## src/rtl/ram_bus_bridge.sv

```systemverilog
// Bridge from the picorv32 native memory bus to a single-port synchronous word RAM.
// Every transfer takes two cycles: the RAM access happens in the accept cycle and mem_ready pulses in the next.
module ram_bus_bridge #(
  parameter logic [31:0] ADDR_BASE  = 32'h0000_0000,
  parameter int unsigned ADDR_WIDTH = 16,
  parameter logic [31:0] ERR_DATA   = 32'hDEAD_BEEF
) (
  input  logic                  clk_i,
  input  logic                  rst_i,
  input  logic                  mem_valid_i,
  input  logic [31:0]           mem_addr_i,
  input  logic [31:0]           mem_wdata_i,
  input  logic [3:0]            mem_wstrb_i,
  output logic                  mem_ready_o,
  output logic [31:0]           mem_rdata_o,
  output logic                  ram_ce_o,
  output logic [3:0]            ram_wr_o,
  output logic [31:0]           ram_d_o,
  output logic [ADDR_WIDTH-1:0] ram_addr_o,
  input  logic [31:0]           ram_q_i,
  output logic                  bus_err_o,
  output logic [31:0]           err_addr_o
);

  typedef enum logic {
    IDLE,
    ACK
  } state_e;

  // The window size is 33 bits wide, so the comparison stays correct even for the largest ADDR_WIDTH.
  localparam logic [32:0] WINDOW_BYTES = 33'd4 << ADDR_WIDTH;

  state_e      state_q, state_d;
  logic        is_err_q, is_err_d;
  logic        is_read_q, is_read_d;
  logic        bus_err_q, bus_err_d;
  logic [31:0] err_addr_q, err_addr_d;
  logic [31:0] off;
  logic        in_window;
  logic        accept;

  // The offset wraps, so an address below ADDR_BASE becomes large and falls outside the window.
  assign off        = mem_addr_i - ADDR_BASE;
  assign in_window  = ({1'b0, off} < WINDOW_BYTES);
  assign ram_addr_o = off[ADDR_WIDTH+1:2];
  assign ram_d_o    = mem_wdata_i;
  assign ram_wr_o   = ram_ce_o ? mem_wstrb_i : 4'h0;
  assign bus_err_o  = bus_err_q;
  assign err_addr_o = err_addr_q;

  always_comb begin
    state_d     = state_q;
    is_err_d    = is_err_q;
    is_read_d   = is_read_q;
    bus_err_d   = bus_err_q;
    err_addr_d  = err_addr_q;
    accept      = 1'b0;
    ram_ce_o    = 1'b0;
    mem_ready_o = 1'b0;
    mem_rdata_o = 32'h0;

    case (state_q)
      IDLE: begin
        if (mem_valid_i) begin
          accept    = 1'b1;
          ram_ce_o  = in_window;
          is_err_d  = !in_window;
          is_read_d = (mem_wstrb_i == 4'h0);
          state_d   = ACK;
        end
      end
      ACK: begin
        mem_ready_o = 1'b1;
        if (is_read_q) begin
          mem_rdata_o = is_err_q ? ERR_DATA : ram_q_i;
        end
        state_d = IDLE;
      end
      default: state_d = IDLE;
    endcase

    // Only the first bad address is kept; later errors leave err_addr unchanged.
    if (accept && !in_window) begin
      bus_err_d = 1'b1;
      if (!bus_err_q) begin
        err_addr_d = mem_addr_i;
      end
    end

    if (rst_i) begin
      ram_ce_o    = 1'b0;
      mem_ready_o = 1'b0;
      mem_rdata_o = 32'h0;
    end
  end

  always_ff @(posedge clk_i) begin
    if (rst_i) begin
      state_q    <= IDLE;
      is_err_q   <= 1'b0;
      is_read_q  <= 1'b0;
      bus_err_q  <= 1'b0;
      err_addr_q <= 32'h0;
    end else begin
      state_q    <= state_d;
      is_err_q   <= is_err_d;
      is_read_q  <= is_read_d;
      bus_err_q  <= bus_err_d;
      err_addr_q <= err_addr_d;
    end
  end

endmodule

```

## config.mk

```make
export PLATFORM = ihp-sg13g2
export DESIGN_NAME = ram_bus_bridge
export DESIGN_NICKNAME = d
export VERILOG_FILES = /design/src/rtl/ram_bus_bridge.sv
export SDC_FILE = /design/constraint.sdc
export NUM_CORES = 1
export LEC_CHECK = 0
export BUFFER_PORTS_ARGS = -buffer_cell sg13g2_buf_2
export CAP_MARGIN = 10
export CORE_MARGIN = 22
export CORE_UTILIZATION = 41
export CTS_CLUSTER_DIAMETER = 80
export DETAILED_ROUTE_END_ITERATION = 6
export MAX_ROUTING_LAYER = Metal4
export PLACE_DENSITY = 0.8
export RECOVER_POWER = 100
export SLEW_MARGIN = 10
export SYNTH_ARGS = -nofsm -noshare
export SYNTH_HDL_FRONTEND = slang
export SYNTH_SLANG_ARGS = --single-unit
```

## constraint.sdc

```tcl
create_clock -name clk_i -period 1.35 [get_ports clk_i]
set_clock_uncertainty 0.2 [all_clocks]
set_input_delay 0.0675 -clock clk_i [delete_from_list [all_inputs] [get_ports clk_i]]
set_output_delay 0.0675 -clock clk_i [all_outputs]
set_load 0.005 [all_outputs]
```

==> flow_metrics.tcl <==
set metrics [dict create \
    yosysUniqueCellTypes 22 \
    multi_input_area_sq_mm 0.00185 \
    cts_tree "done" \
    seq_area_frac_synth_pct 41.9 \
    setup_viol 0 \
    tightest_slew_ns 0.185 \
    max_freq_ghz 0.772 \
    die_h_um 145 \
    p_leak_nw 254 \
    cp.required_ns 1.08 \
    drv_fanout 0 \
    drc 0 \
    syn_area_sq_mm 0.00421 \
    post-place-ws_ns 0.0738 \
    clock_tree.root_cell "buf_4" \
    grt_util_all_layers_pct 13.1 \
    hold_viol 0 \
    synth_area_leaders "dfrbpq_1 42%, nor2b_1 12%, mux2_1 11%" \
    globalRouteOverflowTotal 0 \
    ios 222 \
    hp-start "mem_valid_i" \
    io_buffers 157 \
    synth_top_area_share_pct 41.9 \
    holdWs_ns 0.0139 \
    die_w_um 145 \
    ctsLongestPathBuffers 2 \
    final_cell_mix "116 x buf_2, 74 x buf_1, 69 x dlygate4sd3_1" \
    end_kind "output port" \
    tap-cell-count 0 \
    grt_pass1_wl_um 21400 \
    slew_violations 0 \
    dp_hpwl_um 9860 \
    grt_pass1_vias 2571 \
    clkTransAtPathRegs_ns 0.05 \
    wirelength_um 15600 \
    die-area_sq_mm 0.0211 \
    layout_min_cycle_time_ns 1.30 \
    ys_ff_latch 36 \
    cts_htree_levels 3 \
    rows 26 \
    core_area_sq_mm 0.00991 \
    grt_max_degree 9 \
    avgSynthCellArea_sq_um 15.0 \
    drive_gt1_share_pct 26.2 \
    ant_nets 0 \
    start_util_pct 42.5 \
    reg2reg_from "state_q" \
    synthCells 280 \
    cp-startpoint "state_q" \
    crit_arrival_ns 1.03 \
    slew_headroom_pct 92.6 \
    clkSinkCount 36 \
    diodes 0 \
    dr.pass1.iters 4 \
    antenna_found_initial 0 \
    nFillCells 479 \
    yosys_warnings 1 \
    viasPerCell 4.99 \
    gp_congestion 0.798 \
    p_per_area_mw_per_mm2 375 \
    yosysTopAreaCell "dfrbpq_1" \
    timing.final.ws_setup_ns 0.0548 \
    worst-setup-path-type "register to output port" \
    regArea_sq_mm 0.00177 \
    setup.worst_path.start_class "register" \
    status "finished clean" \
    layout.cells.most_common "buf_2" \
    maxCapViolCount 0 \
    min_period_over_period_pct 95.9 \
    vias 2603 \
    cp_max_fo 8 \
    wl_per_cell_um 29.8 \
    final_nets 623 \
    area_growth_pct 60.4 \
    peakVddDrop_mv 6.88 \
    hold_path_class "primary input to register" \
    clkLatencyLatePin_ns 0.22 \
    numCtsBuffers 9 \
    drtIter0Drc 125 \
]
-- logic make-up after synthesis --
logic type	share of synthesized area, %
simple gates	29.8
buf+inv	14.4
flops	41.9
mux	12.2
compound gates	1.51
other cells	0.172
-- critical path, stage by stage, from the launching register on --
cell      delay [ns]
dfrbpq_2        0.19
nor2b_2         0.12
nand2_2         0.11
buf_2           0.16
nor2_1          0.11
buf_2           0.11
-- final timing paths --
path	slack, ns	cells past startpoint	to
worst max-delay path	0.05	5	mem_rdata_o[15]
worst max register to register	0.06	6	err_addr_o[19]
worst min register to register	0.10	2	err_addr_o[18]
worst min-delay path	0.01	5	is_err_q
-- where the power goes --
part / internal [mW] / switching [mW] / total [mW]
clock: 0.253 / 0.254 / 0.508
combinational: 0.300 / 0.181 / 0.481
sequential: 1.52 / 0.0224 / 1.54
total: 2.07 / 0.458 / 2.53
-- repair_timing --
item,in CTS,in global routing
endpoints found under the hold margin,68,0
pin swaps,0,5
resized for setup,2,9
setup buffers,0,4
setup endpoints to repair,29,36
hold buffers,69,0
-- per-stage QoR --
step           cells  instance area (sq um)  total power, mW  TNS, ns  util, %
2_1_floorplan    315                   4460             1.79        0        -
3_3_place_gp     436                   5500             1.90        0     55.5
3_5_place_dp     436                   5500             1.91        0     55.5
4_1_cts          518                   6780             2.54        0     68.5
6_report         522                   6750             2.53        0     68.1
5_1_grt          522                   6750             2.62   -0.144     68.1
-- final cells by class --
cell class / count / area share (%)
timing repair buffer: 259 / 40.3
multi-input combinational: 177 / 27.4
sequential: 36 / 26.2
tie: 36 / 3.87
clock buffer: 9 / 1.94
clock inverter: 4 / 0.323
inverter: 1 / 0.0807
-- cells in the mapped netlist --
master and instances:
a21oi_1 3, and2_1 13, buf_1 61, buf_16 3, buf_8 1, dfrbpq_1 36, inv_1 1, mux2_1 26
mux2_2 2, nand2_1 3, nand2b_1 6, nand2b_2 1, nand3b_1 4, nand4_1 1, nor2_1 51, nor2_2 1
nor2b_1 57, nor3_1 1, nor4_1 1, nor4_2 3, o21ai_1 4, tiehi 1
-- sequential cells by signal, summed over array words and instances, names as in the netlist --
| register | cells |
|---|---|
| bus_err_o | 1 |
| err_addr_o | 32 |
| is_err_q | 1 |
| is_read_q | 1 |
| state_q | 1 |
-- metal layers --
metal	routed length [um]	track usage (%)
Metal5	0	-
Metal2	7130	21.5
Metal4	859	1.05
Metal3	7580	16.0
Power figures use the tool's default switching activity.
